===== src/rtl/pm_clk_div_bank_pkg.sv =====
`default_nettype none
// +--------------------------------------------------------------------------+
// | Module      : pm_clk_div_bank_pkg                                         |
// | Description : Shared power-mode types and the mode -> divide-ratio helper |
// |               used by the power-mode clock divider bank.                  |
// | Contents    : powermode_t, pm_div_t, c_pm_div_max_w, mode_to_div()        |
// | Revision    : 1.0 - initial release                                       |
// +--------------------------------------------------------------------------+
package pm_clk_div_bank_pkg;

  typedef enum logic [1:0] {
    PM_SHUTDOWN = 2'd0,
    PM_LP       = 2'd1,
    PM_NORMAL   = 2'd2
  } powermode_t;

  // Widest divide counter any instance may use; instances slice this down.
  localparam int c_pm_div_max_w = 8;

  typedef logic [c_pm_div_max_w-1:0] pm_div_t;

  // Terminal count for a mode. SHUTDOWN has no running counter, so it maps to 0.
  function automatic pm_div_t mode_to_div(input powermode_t mode,
                                          input pm_div_t    lp_div,
                                          input pm_div_t    normal_div);
    pm_div_t div;
    case (mode)
      PM_LP:     div = lp_div;
      PM_NORMAL: div = normal_div;
      default:   div = '0;
    endcase
    return div;
  endfunction

endpackage
`default_nettype wire


===== src/rtl/pm_clk_div_bank_if.sv =====
`default_nettype none
// +--------------------------------------------------------------------------+
// | Module      : pm_clk_div_bank_if                                          |
// | Description : Power-controller <-> clock-divider-bank bus.                |
// | Signals     : force_off  global shutdown override                         |
// |               req_valid  per-channel mode-change request                  |
// |               req_mode   requested mode per channel                       |
// |               req_ready  per-channel: no request pending                  |
// |               ack        per-channel one-cycle "new mode in effect"       |
// |               cur_mode   mode in effect per channel                       |
// |               oclk       divided output clocks                            |
// | Modports    : master (power controller), slave (divider bank)             |
// | Revision    : 1.0 - initial release                                       |
// +--------------------------------------------------------------------------+
interface pm_clk_div_bank_if
  import pm_clk_div_bank_pkg::*;
#(
  parameter int NCH = 4
);
  logic             force_off;
  logic [NCH-1:0]   req_valid;
  powermode_t       req_mode [NCH];
  logic [NCH-1:0]   req_ready;
  logic [NCH-1:0]   ack;
  powermode_t       cur_mode [NCH];
  logic [NCH-1:0]   oclk;

  modport master (
    output force_off, req_valid, req_mode,
    input  req_ready, ack, cur_mode, oclk
  );

  modport slave (
    input  force_off, req_valid, req_mode,
    output req_ready, ack, cur_mode, oclk
  );
endinterface
`default_nettype wire


===== src/rtl/pm_clk_div_bank_ch.sv =====
`default_nettype none
// +--------------------------------------------------------------------------+
// | Module      : pm_clk_div_ch                                               |
// | Description : One power-mode clock divider channel: divide counter,       |
// |               output clock flop and glitch-free mode-change handshake.    |
// | Ports       : clk, rst        system clock, async active-high reset       |
// |               i_force_off     global shutdown override                    |
// |               i_req_valid     mode-change request                         |
// |               i_req_mode      requested mode                              |
// |               o_req_ready     1 = request can be accepted                 |
// |               o_ack           one-cycle pulse: pending mode now in effect |
// |               o_cur_mode      mode in effect                              |
// |               o_oclk          divided clock (registered)                  |
// | Revision    : 1.0 - initial release                                       |
// +--------------------------------------------------------------------------+
module pm_clk_div_ch
  import pm_clk_div_bank_pkg::*;
#(
  parameter int         CNT_W      = 4,
  parameter int         LP_DIV     = 1,
  parameter int         NORMAL_DIV = 0,
  parameter powermode_t RESET_MODE = PM_NORMAL
) (
  input  wire logic       clk,
  input  wire logic       rst,
  input  wire logic       i_force_off,
  input  wire logic       i_req_valid,
  input  wire powermode_t i_req_mode,
  output logic            o_req_ready,
  output logic            o_ack,
  output powermode_t      o_cur_mode,
  output logic            o_oclk
);

  localparam pm_div_t c_lp_div     = pm_div_t'(LP_DIV);
  localparam pm_div_t c_normal_div = pm_div_t'(NORMAL_DIV);

  // r_mode is the programmed mode; r_off overlays SHUTDOWN while force_off
  // holds the channel down, so the programmed mode survives the override.
  powermode_t       r_mode;
  powermode_t       r_pend_mode;
  logic             r_pending;
  logic             r_off;
  logic             r_ack;
  logic             r_oclk;
  logic [CNT_W-1:0] r_cnt;

  powermode_t       w_eff_mode;
  logic [CNT_W-1:0] w_div;
  logic             w_at_div;
  logic             w_boundary;
  logic             w_accept;
  logic             w_apply;

  always_comb begin
    w_eff_mode = r_off ? PM_SHUTDOWN : r_mode;
    w_div      = CNT_W'(mode_to_div(w_eff_mode, c_lp_div, c_normal_div));
    w_at_div   = (r_cnt == w_div);
    // Safe switch points: the falling toggle, or any edge while stopped
    // (oclk is already low then).
    w_boundary = (w_eff_mode == PM_SHUTDOWN) || (w_at_div && r_oclk);
    w_accept   = i_req_valid && o_req_ready;
    // A pending request is never applied while the override is active; it
    // lands on the first edge after force_off drops (channel is stopped then).
    w_apply    = r_pending && !i_force_off && w_boundary;
  end

  always_ff @(posedge clk or posedge rst) begin
    if (rst) begin
      r_mode      <= RESET_MODE;
      r_pend_mode <= RESET_MODE;
      r_pending   <= 1'b0;
      r_off       <= 1'b0;
      r_ack       <= 1'b0;
      r_oclk      <= 1'b0;
      r_cnt       <= '0;
    end else begin
      r_ack <= w_apply;

      // accept and apply are mutually exclusive: accept needs !r_pending.
      if (w_accept) begin
        r_pend_mode <= i_req_mode;
        r_pending   <= 1'b1;
      end else if (w_apply) begin
        r_pending   <= 1'b0;
      end

      if (w_boundary) begin
        r_cnt  <= '0;
        r_oclk <= 1'b0;
        r_off  <= i_force_off;
        if (w_apply) begin
          r_mode <= r_pend_mode;
        end
      end else if (w_at_div) begin
        // Not a boundary, so oclk is low here: this is the rising toggle.
        r_cnt  <= '0;
        r_oclk <= 1'b1;
      end else begin
        r_cnt  <= r_cnt + CNT_W'(1);
      end
    end
  end

  assign o_req_ready = !r_pending && !i_force_off;
  assign o_ack       = r_ack;
  assign o_cur_mode  = w_eff_mode;
  assign o_oclk      = r_oclk;

endmodule
`default_nettype wire


===== src/rtl/pm_clk_div_bank.sv =====
`default_nettype none
// +--------------------------------------------------------------------------+
// | Module      : pm_clk_div_bank                                             |
// | Description : Multi-channel power-mode clock divider. NCH independent     |
// |               channels, each dividing clk by a ratio chosen by its mode;  |
// |               force_off is fanned out to every channel.                   |
// | Ports       : clk   system clock                                          |
// |               rst   asynchronous active-high reset                        |
// |               bus   pm_clk_div_bank_if.slave (requests, acks, clocks)     |
// | Revision    : 1.0 - initial release                                       |
// +--------------------------------------------------------------------------+
module pm_clk_div_bank
  import pm_clk_div_bank_pkg::*;
#(
  parameter int         NCH        = 4,
  parameter int         CNT_W      = 4,
  parameter int         LP_DIV     = 1,
  parameter int         NORMAL_DIV = 0,
  parameter powermode_t RESET_MODE = PM_NORMAL
) (
  input wire logic          clk,
  input wire logic          rst,
  pm_clk_div_bank_if.slave  bus
);

  generate
    if (CNT_W > c_pm_div_max_w || LP_DIV >= (1 << CNT_W) ||
        NORMAL_DIV >= (1 << CNT_W)) begin : g_param_err
      $error("pm_clk_div_bank: divide ratio does not fit CNT_W");
    end
  endgenerate

  generate
    for (genvar g = 0; g < NCH; g++) begin : g_ch
      pm_clk_div_ch #(
        .CNT_W      (CNT_W),
        .LP_DIV     (LP_DIV),
        .NORMAL_DIV (NORMAL_DIV),
        .RESET_MODE (RESET_MODE)
      ) u_ch (
        .clk         (clk),
        .rst         (rst),
        .i_force_off (bus.force_off),
        .i_req_valid (bus.req_valid[g]),
        .i_req_mode  (bus.req_mode[g]),
        .o_req_ready (bus.req_ready[g]),
        .o_ack       (bus.ack[g]),
        .o_cur_mode  (bus.cur_mode[g]),
        .o_oclk      (bus.oclk[g])
      );
    end
  endgenerate

endmodule
`default_nettype wire


===== src/flat_wrapper.sv =====
// flat-port wrapper written by rule: the top's interface ports become plain ports
module pm_clk_div_bank_flat import pm_clk_div_bank_pkg::*;
#(
  parameter int         NCH        = 4,
  parameter int         CNT_W      = 4,
  parameter int         LP_DIV     = 1,
  parameter int         NORMAL_DIV = 0,
  parameter powermode_t RESET_MODE = PM_NORMAL
)
  (clk, rst, bus_force_off, bus_req_valid, bus_req_mode, bus_req_ready, bus_ack, bus_cur_mode, bus_oclk);
  pm_clk_div_bank_if #(.NCH(NCH)) bus_i ();
  input wire logic clk;
  input wire logic rst;
  input wire logic [$bits(bus_i.force_off)-1:0] bus_force_off;
  input wire logic [$bits(bus_i.req_valid)-1:0] bus_req_valid;
  input wire logic [$bits(bus_i.req_mode)-1:0] bus_req_mode;
  output wire logic [$bits(bus_i.req_ready)-1:0] bus_req_ready;
  output wire logic [$bits(bus_i.ack)-1:0] bus_ack;
  output wire logic [$bits(bus_i.cur_mode)-1:0] bus_cur_mode;
  output wire logic [$bits(bus_i.oclk)-1:0] bus_oclk;
  assign bus_i.force_off = bus_force_off;
  assign bus_i.req_valid = bus_req_valid;
  assign bus_i.req_mode = {>>{bus_req_mode}};
  assign bus_req_ready = bus_i.req_ready;
  assign bus_ack = bus_i.ack;
  assign bus_cur_mode = {>>{bus_i.cur_mode}};
  assign bus_oclk = bus_i.oclk;
  pm_clk_div_bank #(.NCH(NCH), .CNT_W(CNT_W), .LP_DIV(LP_DIV), .NORMAL_DIV(NORMAL_DIV), .RESET_MODE(RESET_MODE)) u_core (.clk(clk), .rst(rst), .bus(bus_i));
endmodule

===== config.mk =====
export PLATFORM = ihp-sg13g2
export DESIGN_NAME = pm_clk_div_bank_flat
export DESIGN_NICKNAME = d
export VERILOG_FILES = /design/src/rtl/pm_clk_div_bank_pkg.sv /design/src/rtl/pm_clk_div_bank_if.sv /design/src/rtl/pm_clk_div_bank_ch.sv /design/src/rtl/pm_clk_div_bank.sv /design/src/flat_wrapper.sv
export SDC_FILE = /design/constraint.sdc
export NUM_CORES = 1
export LEC_CHECK = 0
export BUFFER_PORTS_ARGS = -buffer_cell sg13g2_buf_2
export CAP_MARGIN = 20
export CORE_MARGIN = 25
export CORE_UTILIZATION = 52
export DETAILED_ROUTE_END_ITERATION = 10
export PLACE_DENSITY_LB_ADDON = 0.05
export SLEW_MARGIN = 15
export SYNTH_ARGS = -nofsm -noshare
export SYNTH_HDL_FRONTEND = slang
export SYNTH_HIERARCHICAL = 1
export SYNTH_SLANG_ARGS = --single-unit

===== constraint.sdc =====
create_clock -name clk -period 0.8 [get_ports clk]
set_input_delay 0.12 -clock clk [delete_from_list [all_inputs] [get_ports clk]]
set_output_delay 0.12 -clock clk [all_outputs]
set_load 0.01 [all_outputs]

== Yosys cells after proc, flatten, opt, wreduce, memory -nomap -nowiden ==
Index checks and enable logic that the tools add are counted.

* $add $sub $neg: 4
* Equal/unequal tests: 8
* Multiplexer cells: 32
* Reduce and logical (&&, ||, !) cells: 45

{| class="wikitable"
|+ Operator list
! operator !! number
|-
| $mux 4 || 8
|-
| $logic_and 1x1->1 || 20
|-
| $mux 1 || 20
|-
| $add 4x1->4 const B || 4
|-
| $eq 4x4->1 || 4
|-
| $reduce_bool 2->1 || 8
|-
| $eq 2x1->1 const B || 4
|-
| $logic_not 2->1 || 4
|-
| $mux 2 || 4
|-
| $reduce_and 2->1 || 4
|-
| $logic_not 1->1 || 5
|-
| $logic_or 1x1->1 || 4
|}

* Output and inout port bits: 20
* Register bits: 48

== Longest topological paths before layout ==
Gate-level depths: netlist of run 1.

* Depth in word-level cells: 9
* Gate-level depth with buffers: 6
* Gate-level depth less buffers: 5

== Cells and area by module ==
Netlist of run 1, hierarchy kept.

{| class="wikitable"
|+ By module, submodules not included
! module !! cells an instance !! area an instance (um2) !! seq. area each (um2) !! instances
|-
| pm_clk_div_ch || 65 || 1,108.6 || 587.9 || 4
|}

== Least setup slack after synthesis of run 1 ==
Ideal clock, no wire load.

* Path kind: reg-to-reg
* Start point: reg u_core.g_ch[0].u_ch.r_cnt[2]
* End point: reg u_core.g_ch[0].u_ch.r_mode[1]
* Path slack: -0.111 ns
* Period minus slack after synthesis: 0.911 ns
* Required time: 0.683 ns
* Data arrival time: 0.794 ns
* Path buffers: 0
* Cell stages (with the launch flop): 6
* Cell sequence: dfrbpq_1 -> nor3_2 -> nand3_1 -> a21oi_2 -> or3_2 -> a21o_1

* Longest elaborated chain between the ends: 5

{| class="wikitable"
|+ RTL lines
! what !! line !! RTL
|-
| from (decl) || pm_clk_div_bank_ch.sv:46 || <nowiki>logic [CNT_W-1:0] r_cnt;</nowiki>
|-
| from (signal assigned) || pm_clk_div_bank_ch.sv:100 || <nowiki>r_cnt <= r_cnt + CNT_W'(1);</nowiki>
|-
| $eq 4x4->1 (*) || pm_clk_div_bank_ch.sv:58 || <nowiki>w_at_div = (r_cnt == w_div);</nowiki>
|-
| $logic_and 1x1->1 (*) || pm_clk_div_bank_ch.sv:61 || <nowiki>w_boundary = (w_eff_mode == PM_SHUTDOWN) || (w_at_div && r_oclk);</nowiki>
|-
| $logic_or 1x1->1 (*) || pm_clk_div_bank_ch.sv:61 ||
|-
| $logic_and 1x1->1 || pm_clk_div_bank_ch.sv:65 || <nowiki>w_apply = r_pending && !i_force_off && w_boundary;</nowiki>
|-
| $reduce_and 2->1 (no line) (*) || - ||
|-
| to (signal assigned) || pm_clk_div_bank_ch.sv:93 || <nowiki>r_mode <= r_pend_mode;</nowiki>
|-
| to (decl) || pm_clk_div_bank_ch.sv:40 || <nowiki>powermode_t r_mode;</nowiki>
|}

Every way passes the cells marked *; elsewhere a longest branch is shown, timed or not.
A chain may end at the register's enable or synchronous reset.

== Worst setup path in the final report of run 1 ==
* Start point: reg u_core.g_ch[1].u_ch.r_cnt[1]
* End point: reg u_core.g_ch[1].u_ch.r_cnt[2]

* Longest elaborated chain between the ends: 4

{| class="wikitable"
|+ RTL lines
! what !! line !! RTL
|-
| from (decl) || pm_clk_div_bank_ch.sv:46 ||
|-
| from (signal assigned) || pm_clk_div_bank_ch.sv:100 ||
|-
| branches (longest 3 deep; another with $add 4x1->4) || - ||
|-
| $mux 4 (*) || pm_clk_div_bank_ch.sv:88 || <nowiki>if (w_boundary) begin</nowiki>
|}

Every way passes the cells marked *.

==> metrics.txt, run 1 <==
Min-Delay Endpoint=u_core/g_ch[3].u_ch/r_pend_mode[1]$_DFFE_PP1P_; vias per cell=roughly 5.5; internal power=approximately 7.3 mW; final setup vio count=34; Filler Cell Count=~350; Leak=roughly 190 nW; Seq/Total Area, Yosys=53.0%; Distinct cells, synth=23; cell area power density=1700 mW/mm2; final non-filler cell total=424; Reg2Reg Launch Point=u_core/g_ch[1].u_ch/r_cnt[1]$_DFF_PP0_; Port Buf Inserts=34; wl on Metal2=between 5000 and 6000 um; Arr. time, crit path=1.10 ns; Synth Register Bits=48; max-slew violation count=0; syn avg cell area=around 17 um2; WL Metal3=~3700 um; RSZ-0062 raised after global routing=true; worst-skew pair later-pin latency=around 0.24 ns; multiplexer share of the synthesized area=3.27%; CP max stage cell=dfrbpq_2; share of layout cells above drive strength 1=between 30% and 40%; worst path required time=between 0.9 and 1 ns; n_taps=0; nets=~440; Synth area leaders=dfrbpq_1 (53%), nor2_1 (7.2%), a21oi_1 (4.1%), mux2_1 (3.3%), nand2b_1 (3.3%); Metal4 wire length=89 um; Placer Congestion=roughly 0.5; synthesis-to-layout area growth=37.6%; syn_nets=roughly 280; Seq pwr share=about half; switching pwr=roughly 3 mW; worst-margin pin slew=~0.18 ns; CP top delay family=simple AND/OR/NAND/NOR gates; chip height=approximately 140 um; die width=approximately 140 um; share of the synthesized area in the top cell type=53.0%; area leader, netlist=dfrbpq_1; synthesized instance count=260; Clock transition at path regs=around 0.050 ns; Avg WL per Cell=20.9 um; routed via count=between 2000 and 2500; Initial Utilization=53.3%; CTS Buf Count=9; mapped cell area=approximately 0.0044 mm2; Metal2 usage=15.7%; critical path type=register to register; synthesized-area fraction occupied by and/or/nand/nor cells=about 28%; XOR/XNOR Fraction of Synth Area=~3.9%; Antenna Cells=0; # IOs=35; period utilization=122%; MaxCap Viol Count=0; CTS tree=built; largest net degree at the start of global routing=9; Min-Delay Path Depth=2; clk sink count=48; global-route usage over all layers=5.85%; Routed Antenna Nets=0; largest family of logic cells by synthesized area=simple AND/OR/NAND/NOR gates; worst-case clock buffer depth=2; wire length of the first global-routing pass=between 10000 and 15000 um; setup ws final=-0.175 ns; post-synthesis compound-gate area fraction=9.16%; Core Region=between 0.008 and 0.009 mm2; Crit. End Element=register; Final HPWL DP=slightly above 6000 um; CP Buf/Inv Count=2; DRT Pass-1 Iters=4; FF-to-FF path depth=7; min Tclk post-route=just under 1 ns; Max VDD drop=16.1 mV; Sw Share=between 20% and 30%; HP Start=bus_req_mode[1]; min-delay worst type=input pin to register; slowest cell delay on critical path=~0.19 ns; Core Util, Final=between 70% and 80%; max-fanout violation count=0; clock skew=around 0.0043 ns; final hold violations=0; power share of the combinational group=41.7%; hold_ws=approximately 0.023 ns; R2R Setup Slk=-0.17 ns; Die Area=slightly above 0.02 mm2; htree depth=3; global routing's busiest layer=Metal2; total power=between 10 and 15 mW; CP Cell Sequence=nor3_2 > buf_1 > nand2_2 > nor3_2 > or3_2 > buf_2 > nor2_2; Clock Power Share=around a tenth; Post-Route WL=slightly below 9000 um; crit start category=register; slew margin rel.=92.8%; vias in the first global route=2224; fmax=1.03 GHz; Metal3 Usage GRT=under 10%; crit path from=u_core/g_ch[1].u_ch/r_cnt[1]$_DFF_PP0_; outcome=complete, but fails checks; worst-path fanout max=5; placed cells=around 370; gr ovfl total=0; row count=24; Remaining DRCs=0; DR iter-0 viols=150; yosys warns=8; root buffer cell=buf_4; Crit path top cell by count=nor3_2; initial antenna violation count=0; reg2reg end=u_core/g_ch[1].u_ch/r_cnt[2]$_DFF_PP0_; failing checks=setup timing; routing usage on Metal4=0%
placed cells by master (no fill, tap or decap), types with 9 or more instances in the layout:
cell type   n
buf_2      50
nand2_1    14
nor2_2     12
a21oi_1    17
nand2b_1   16
nor3_1      9
inv_1      12
buf_8      10
buf_1      94
dfrbpq_2   20
buf_4      11
dfrbpq_1   28
nor2_1     32
nor3_2     11
synthesized netlist by cell type (all sizes together):
master  instances
o21ai           8
nor3           20
xnor2           4
dfrbpq         48
nor4            4
nand3b          4
nor2b           8
and2            8
nand2b         16
nand4           4
nor2           44
nand2          16
buf             4
or3             4
a21oi          24
a21o            4
xor2            8
inv            12
mux2            8
a22oi           4
nand3           8
worst max-delay path by stage:
stage	end	slack [ns]	cells past startpoint
global route	u_core/g_ch[3].u_ch/r_cnt[2]$_DFF_PP0_	-0.22	6
CTS	u_core/g_ch[1].u_ch/r_mode[1]$_DFFE_PP1P_	-0.12	5
floorplan	u_core/g_ch[0].u_ch/r_mode[1]$_DFFE_PP1P_	-0.07	5
finish	u_core/g_ch[1].u_ch/r_cnt[2]$_DFF_PP0_	-0.17	7
detailed placement	u_core/g_ch[2].u_ch/r_mode[1]$_DFFE_PP1P_	-0.11	5
global placement	u_core/g_ch[3].u_ch/r_mode[1]$_DFFE_PP1P_	-0.1	5
routing by layer:
layer | vias up | part of all wire, %
Metal5 | - | 0
Metal4 | 0 | 1.0
Metal3 | 24 | 41
Metal2 | 1078 | 58
Metal1 | 1250 | -
flip-flops by register name, indices dropped and copies added, names as in the netlist:
register,flops
u_core/g_ch.u_ch/r_cnt,16
u_core/g_ch.u_ch/r_off,4
u_core/g_ch.u_ch/r_mode,8
u_core/g_ch.u_ch/r_pending,4
u_core/g_ch.u_ch/o_oclk,4
u_core/g_ch.u_ch/r_pend_mode,8
u_core/g_ch.u_ch/o_ack,4
power by group through the flow:
stage	Sequential (mW)	Clock, mW	Combinational (mW)
2_1_floorplan	5.04	0	1.87
3_3_place_gp	4.99	0	3.15
3_5_place_dp	5.01	0	3.20
4_1_cts	4.98	1.03	3.73
5_1_grt	5.12	1.12	4.76
6_report	5.04	1.01	4.33
timing repair:
action / in CTS / in global routing
setup buffers: 24 / 16
pin swaps: 11 / 17
hold buffers: 0 / 3
setup endpoints to repair: 38 / 47
endpoints found under the hold margin: 0 / 3
gates resized for setup: 32 / 39
metrics by stage:
| stage | TNS, ns | area, um2 | worst slack [ns] |
|---|---|---|---|
| after floorplan | -0.765 | 4440 | -0.0681 |
| after global placement | -1.37 | 5310 | -0.0965 |
| after detailed placement | -1.96 | 5310 | -0.115 |
| after CTS | -2.38 | 5760 | -0.123 |
| after global routing | -5.72 | 6100 | -0.222 |
| final | -3.43 | 6100 | -0.175 |
area by class of cell:
| cell class | instances | area [um2] | share of cell area (%) |
|---|---|---|---|
| inverter | 12 | 65.3 | 1.07 |
| clock buffer | 13 | 160 | 2.62 |
| timing repair buffer | 155 | 1420 | 23.3 |
| multi-input combinational | 196 | 2070 | 33.9 |
| sequential | 48 | 2390 | 39.1 |
kinds of logic (layout without fill, tap and decap cells):
group,after synthesis,after routing
AO/OA/AOI/OAI,40,40
XOR/XNOR,12,12
buffers and inverters,16,180
flip-flops,48,48
multiplexers,8,8
AND/OR/NAND/NOR,136,136
Note: power is estimated with default switching activity, not from simulation.
==> run 2, diff against run 1 <==
--- a/config.mk
+++ b/config.mk
@@ -10,6 +10,7 @@
 export CORE_MARGIN = 25
 export CORE_UTILIZATION = 52
 export DETAILED_ROUTE_END_ITERATION = 10
+export MAX_ROUTING_LAYER = Metal4
 export PLACE_DENSITY_LB_ADDON = 0.05
 export SLEW_MARGIN = 15
 export SYNTH_ARGS = -nofsm -noshare
==> metrics.txt, run 2 (synthesis gave the netlist of run 1 again) <==
CTS Buf Count=9 (unchanged); chip height=142 um (unchanged); Arr. time, crit path=1.09 ns (about the same); CP Buf/Inv Count=2 (unchanged); CP Cell Sequence=nor3_2 > buf_1 > nand2_2 > nor3_2 > or3_2 > buf_2 > nor2_2; nets=436 (-0.23%); RSZ-0062 raised after global routing=true; final hold violations=0 (unchanged); CP Depth=7 (unchanged); die width=142 um (unchanged); clock skew=0.00442 ns (+0.000152 ns); worst-case clock buffer depth=2 (unchanged); internal power=7.34 mW (about the same); worst-skew pair later-pin latency=0.23 ns (about the same); crit start category=register; Clock transition at path regs=0.05 ns (about the same); Regs by FF count=u_core/g_ch.u_ch/r_cnt: 16 flops, u_core/g_ch.u_ch/r_mode: 8 flops, u_core/g_ch.u_ch/r_pend_mode: 8 flops; row count=24 (unchanged); share of layout cells above drive strength 1=31.2% (+0.31 points); final setup vio count=34 (unchanged); min-delay worst type=input pin to register; post-route cell area=0.00610 mm2 (about the same); # IOs=35 (unchanged); DRT Pass-1 Iters=4 (unchanged); Clock Power Share=9.6% (about the same); n_taps=0 (unchanged); switching pwr=3.02 mW (-0.41%); Placed Area=0.00531 mm2 (unchanged); max-fanout violation count=0 (unchanged); Die Area=0.0203 mm2 (unchanged); vias in the first global route=2249 (+1.1%); Reg with most FFs=u_core/g_ch.u_ch/r_cnt; Max VDD drop=16.1 mV (+0.12%); worst-margin pin slew=0.177 ns (-0.00385 ns); initial antenna violation count=0 (unchanged); root buffer cell=buf_4; Initial Utilization=53.3% (unchanged); Post-Route WL=8840 um (-0.25%); worst-path fanout max=5 (unchanged); Antenna Cells=0 (unchanged); Port Buf Inserts=34 (unchanged); commonest cells after routing, fill and taps aside=buf_1 (93), buf_2 (50), nor2_1 (32); Remaining DRCs=0 (unchanged); Core Region=0.00832 mm2 (unchanged); fmax=1.03 GHz (+0.74%); CP max stage cell=dfrbpq_2; CP top delay family=simple AND/OR/NAND/NOR gates; slowest cell delay on critical path=0.19 ns (about the same); FF-to-FF path depth=7 (unchanged); slew margin rel.=93.0% (+0.15 points); clk sink count=48 (unchanged); setup ws final=-0.168 ns (+0.00715 ns); Crit. End Element=register; synthesis-to-layout area growth=37.5% (about the same); MaxCap Viol Count=0 (unchanged); crit path from=u_core/g_ch[1].u_ch/r_cnt[1]$_DFF_PP0_; CTS tree=built; largest net degree at the start of global routing=9 (unchanged); worst path required time=0.92 ns (about the same); critical path type=register to register; Reg2Reg Launch Point=u_core/g_ch[1].u_ch/r_cnt[1]$_DFF_PP0_; routed via count=2337 (-0.64%); R2R Setup Slk=-0.17 ns (about the same); Sw Share=29.1% (-0.075 points); wire length of the first global-routing pass=13400 um (+0.60%); DR iter-0 viols=176 (+17%); vias per cell=5.52 (-0.40%); cell area power density=1700 mW/mm2 (about the same); commonest non-fill, non-tap cell in the layout=buf_1; max reg flops=16 (unchanged); min Tclk post-route=0.968 ns (-0.00715 ns); gr ovfl total=0 (unchanged); Avg WL per Cell=20.9 um (about the same); global-route usage over all layers=8.17% (+2.3 points); period utilization=121% (-0.89 points); reg2reg end=u_core/g_ch[1].u_ch/r_cnt[2]$_DFF_PP0_; Core Util, Final=73.3% (about the same); power share of the combinational group=41.7% (about the same); Seq pwr share=48.7% (about the same); outcome=complete, but fails checks; Final HPWL DP=6150 um (unchanged); failing checks=setup timing; Crit path top cell by count=nor3_2; max-slew violation count=0 (unchanged); htree depth=3 (unchanged); Placer Congestion=0.615 (+23%); Routed Antenna Nets=0 (unchanged); Leak=189 nW (+0.62%); Setup Total Neg Slack=-3.37 ns (+0.0547 ns); Critical Path Sink=u_core/g_ch[1].u_ch/r_cnt[2]$_DFF_PP0_
[run 2: changes by cell type in the layout (fill, tap and decap cells not counted), sizes merged]
cell / change
buf: -1
[run 2: worst min-delay path by stage]
stage                     from                                              to  slack (ns)  depth (start not counted)
3_3_place_gp   bus_req_mode[7]  u_core/g_ch[0].u_ch/r_pend_mode[1]$_DFFE_PP1P_        0.25                          2
5_1_grt        bus_req_mode[1]  u_core/g_ch[3].u_ch/r_pend_mode[1]$_DFFE_PP1P_        0.01                          2
3_5_place_dp   bus_req_mode[3]  u_core/g_ch[2].u_ch/r_pend_mode[1]$_DFFE_PP1P_        0.26                          2
2_1_floorplan  bus_req_mode[7]  u_core/g_ch[0].u_ch/r_pend_mode[1]$_DFFE_PP1P_        0.19                          1
6_report       bus_req_mode[1]  u_core/g_ch[3].u_ch/r_pend_mode[1]$_DFFE_PP1P_        0.03                          2
4_1_cts        bus_req_mode[7]  u_core/g_ch[0].u_ch/r_pend_mode[1]$_DFFE_PP1P_       0.006                          2
[run 2: power groups by stage]
stage / sequential (mW) / clock, mW / combinational, mW
global route: 5.13 / 1.13 / 4.75
global placement: 4.99 / 0 / 3.15
floorplan: 5.04 / 0 / 1.87
CTS: 4.98 / 1.03 / 3.73
detailed placement: 5.01 / 0 / 3.20
finish: 5.04 / 0.998 / 4.32
[run 2: timing repair]
item                                   in CTS  in global routing
resized for setup                          32                 40
pin swaps                                  11                 17
hold buffers                                0                  3
setup buffers                              24                 15
endpoints found under the hold margin       0                  3
setup endpoints to repair                  38                 47
[run 2: layout make-up]
cell class,count,area (um2)
Fill cell,348,2220
Multi-Input combinational cell,196,2070
Sequential cell,48,2390
Clock buffer,13,160
Timing Repair Buffer,154,1410
Inverter,12,65.3
[run 2: layer usage]
metal / GRT usage [%] / up-vias / wire length, um
Metal5: - / - / 0
Metal4: 0 / 0 / 257
Metal3: 8.50 / 41 / 3670
Metal2: 15.9 / 1049 / 4910
Metal1: - / 1247 / -
[run 2: worst register-to-register path: stages (launching register included)]
cell	delay, ns
dfrbpq_2	0.19
nor3_2	0.13
buf_1	0.11
nand2_2	0.05
nor3_2	0.10
or3_2	0.16
buf_2	0.09
nor2_2	0.02
[run 2: per-stage QoR]
step                      worst slack [ns]  power [mW]  hold slack, ns  instances
after floorplan                    -0.0681        6.91           0.192        260
after global placement             -0.0965        8.15           0.255        372
after detailed placement            -0.115        8.21           0.257        372
after CTS                           -0.123        9.74         0.00569        405
after global routing                -0.222        11.0          0.0118        423
final                               -0.168        10.4          0.0276        423
==> run 3, diff against run 2 <==
--- a/config.mk
+++ b/config.mk
@@ -7,8 +7,9 @@
 export LEC_CHECK = 0
 export BUFFER_PORTS_ARGS = -buffer_cell sg13g2_buf_2
 export CAP_MARGIN = 20
-export CORE_MARGIN = 25
-export CORE_UTILIZATION = 52
+export CELL_PAD_IN_SITES_DETAIL_PLACEMENT = 1
+export CELL_PAD_IN_SITES_GLOBAL_PLACEMENT = 1
+export CORE_UTILIZATION = 46
 export DETAILED_ROUTE_END_ITERATION = 10
 export MAX_ROUTING_LAYER = Metal4
 export PLACE_DENSITY_LB_ADDON = 0.05
==> constraint.sdc (replaced) <==
create_clock -name clk -period 1.1 [get_ports clk]
set_input_delay 0.165 -clock clk [delete_from_list [all_inputs] [get_ports clk]]
set_output_delay 0.165 -clock clk [all_outputs]
set_load 0.01 [all_outputs]
==> metrics.txt, run 3 (synthesis gave the netlist of run 1 again) <==
outcome=completed; largest net degree at the start of global routing=9 (unchanged); CP Cell Sequence=nor3_2 > nand3_1 > a21oi_2 > or3_2 > a21o_1; Leak=262 nW (+39%); Sw Share=28.2% (-0.86 points); R2R Setup Slk=0.06 ns (+0.23 ns); min Tclk post-route=1.04 ns (+0.0694 ns); Core Util, Final=53.9% (-19 points); internal power=4.52 mW (-38%); MaxCap Viol Count=0 (unchanged); Avg WL per Cell=23.3 um (+11%); max-fanout violation count=0 (unchanged); Reg2Reg Launch Point=u_core/g_ch[3].u_ch/r_cnt[2]$_DFF_PP0_; HP Start=bus_req_mode[3]; chip height=133 um (-6.4%); reg2reg end=u_core/g_ch[3].u_ch/r_mode[1]$_DFFE_PP1P_; Post-Place Setup Slack=0.0790 ns (+0.194 ns); CP max stage cell=dfrbpq_1; DRT Pass-1 Iters=4 (unchanged); total power=6.30 mW (-39%); htree depth=3 (unchanged); share of layout cells above drive strength 1=20.1% (-11 points); FF-to-FF path depth=5 (-2); power share of the combinational group=30.7% (-11 points); n_taps=0 (unchanged); Reg with most FFs=u_core/g_ch.u_ch/r_cnt; Clock transition at path regs=0.05 ns (about the same); Final HPWL DP=5840 um (-5.1%); commonest cells after routing, fill and taps aside=dfrbpq_1 (48), nor2_1 (44), buf_2 (36); vias in the first global route=2063 (-8.3%); Antenna Cells=0 (unchanged); DR iter-0 viols=89 (-49%); Placed Area=0.00484 mm2 (-8.7%); CP top delay family=simple AND/OR/NAND/NOR gates; CTS Buf Count=9 (unchanged); clk sink count=48 (unchanged); root buffer cell=buf_4; slew margin rel.=90.8% (-2.2 points); post-CTS sizing=0 (-100%); row count=25 (+4.2%); CP Depth=5 (-2); Port Buf Inserts=34 (unchanged); worst-margin pin slew=0.232 ns (+0.0550 ns); Routed Antenna Nets=0 (unchanged); placed cells=307 (-17%); vias per cell=6.02 (+8.9%); switching pwr=1.78 mW (-41%); max reg flops=16 (unchanged); routed via count=1914 (-18%); max-slew violation count=0 (unchanged); cell area power density=1260 mW/mm2 (-26%); critical path type=register to register; # IOs=35 (unchanged); wl on Metal2=4050 um (-18%); Seq pwr share=58.9% (+10 points); setup ws final=0.0631 ns (+0.231 ns); post-route cell area=0.00499 mm2 (-18%); CTS tree=built; die width=133 um (-6.4%); commonest non-fill, non-tap cell in the layout=dfrbpq_1; wire length of the first global-routing pass=12100 um (-9.8%); Max VDD drop=6.78 mV (-58%); Metal4 wire length=72 um (-72%); Initial Utilization=47.9% (-5.4 points); nets=335 (-23%); Post-Route WL=7400 um (-16%); Filler Cell Count=620 (+78%); Storage cell area=0.00235 mm2 (-1.6%); Remaining DRCs=0 (unchanged); final setup vio count=0 (-100%); WL Metal3=3280 um (-11%); slowest cell delay on critical path=0.22 ns (+0.03 ns); worst-case clock buffer depth=2 (unchanged); clock skew=0.00447 ns (+0.0000485 ns); crit path from=u_core/g_ch[3].u_ch/r_cnt[2]$_DFF_PP0_; Core Region=0.00925 mm2 (+11%); CP Buf/Inv Count=0 (-2); Clock Power Share=10.4% (+0.8 points); min-delay worst type=input pin to register; initial antenna violation count=0 (unchanged); Die Area=0.0177 mm2 (-12%); final hold violations=0 (unchanged); Crit. End Element=register; period utilization=94.3% (-27 points); RSZ-0062 raised after global routing=true; worst path required time=1.21 ns (+0.29 ns); Arr. time, crit path=1.14 ns (+0.05 ns); worst-skew pair later-pin latency=0.22 ns (about the same); synthesis-to-layout area growth=12.5%; gr ovfl total=0 (unchanged); fmax=0.964 GHz (-6.7%); final non-filler cell total=318 (-25%); worst-path fanout max=5 (unchanged); global-route usage over all layers=8.22% (+0.043 points); Critical Path Sink=u_core/g_ch[3].u_ch/r_mode[1]$_DFFE_PP1P_; Placer Congestion=0.595 (-3.2%); Regs by FF count=u_core/g_ch.u_ch/r_cnt: 16 flops, u_core/g_ch.u_ch/r_mode: 8 flops, u_core/g_ch.u_ch/r_pend_mode: 8 flops; footprint of the multi-input gates=0.00196 mm2 (-5.3%); crit start category=register
## run 3: changes by cell type in the layout (fill, tap and decap cells not counted), moves of 9 or more
cell | before | now
nor2_2 | 12 | 0
dfrbpq_1 | 27 | 48
dfrbpq_2 | 21 | 0
buf_2 | 50 | 36
buf_8 | 10 | 1
buf_1 | 93 | 14
nor2_1 | 32 | 44
## run 3: routing by layer
metal | part of all wire, % | global-route usage, %
Metal2 | 55 | 14.9
Metal4 | 0.97 | 0
Metal5 | 0 | -
Metal3 | 44 | 9.35
## run 3: worst min-delay path by stage
stage | endpoint | slack [ns] | depth (start not counted)
3_3_place_gp | u_core/g_ch[1].u_ch/r_mode[0]$_DFFE_PP0P_ | 0.29 | 2
6_report | u_core/g_ch[2].u_ch/r_pend_mode[1]$_DFFE_PP1P_ | 0.07 | 2
3_5_place_dp | u_core/g_ch[1].u_ch/r_mode[0]$_DFFE_PP0P_ | 0.29 | 2
2_1_floorplan | u_core/g_ch[0].u_ch/r_pend_mode[1]$_DFFE_PP1P_ | 0.24 | 1
5_1_grt | u_core/g_ch[2].u_ch/r_pend_mode[1]$_DFFE_PP1P_ | 0.05 | 2
4_1_cts | u_core/g_ch[2].u_ch/r_pend_mode[1]$_DFFE_PP1P_ | 0.06 | 2
## run 3: final cells by class
type,instances,share of cell area (%)
inverter,12,1.31
clock buffer,9,2.62
sequential,48,47.1
multi-input combinational,196,39.3
timing repair buffer,53,9.64
## run 3: power groups by stage
| stage | sequential (mW) | clock, mW | combinational (mW) |
|---|---|---|---|
| after floorplan | 3.66 | 0 | 1.36 |
| after global placement | 3.74 | 0 | 1.91 |
| after detailed placement | 3.75 | 0 | 1.96 |
| after CTS | 3.72 | 0.685 | 1.97 |
| after global routing | 3.78 | 0.745 | 2.18 |
| final | 3.71 | 0.657 | 1.93 |
## run 3: worst register-to-register path: stages (launching register included)
cell and delay, ns:
dfrbpq_1 0.22, nor3_2 0.18, nand3_1 0.16, a21oi_2 0.11, or3_2 0.14, a21o_1 0.11
## run 3: metrics by stage
| stage | TNS [ns] | hold WS (ns) |
|---|---|---|
| 4_1_cts | 0 | 0.0607 |
| 3_5_place_dp | 0 | 0.288 |
| 3_3_place_gp | 0 | 0.288 |
| 5_1_grt | -0.0154 | 0.0540 |
| 6_report | 0 | 0.0726 |
| 2_1_floorplan | 0 | 0.237 |
## run 3: repair_timing
item / CTS / global route
hold endpoints to repair: 0 / 0
setup buffers: 0 / 2
hold buffers: 0 / 0
endpoints found under the setup margin: 0 / 5
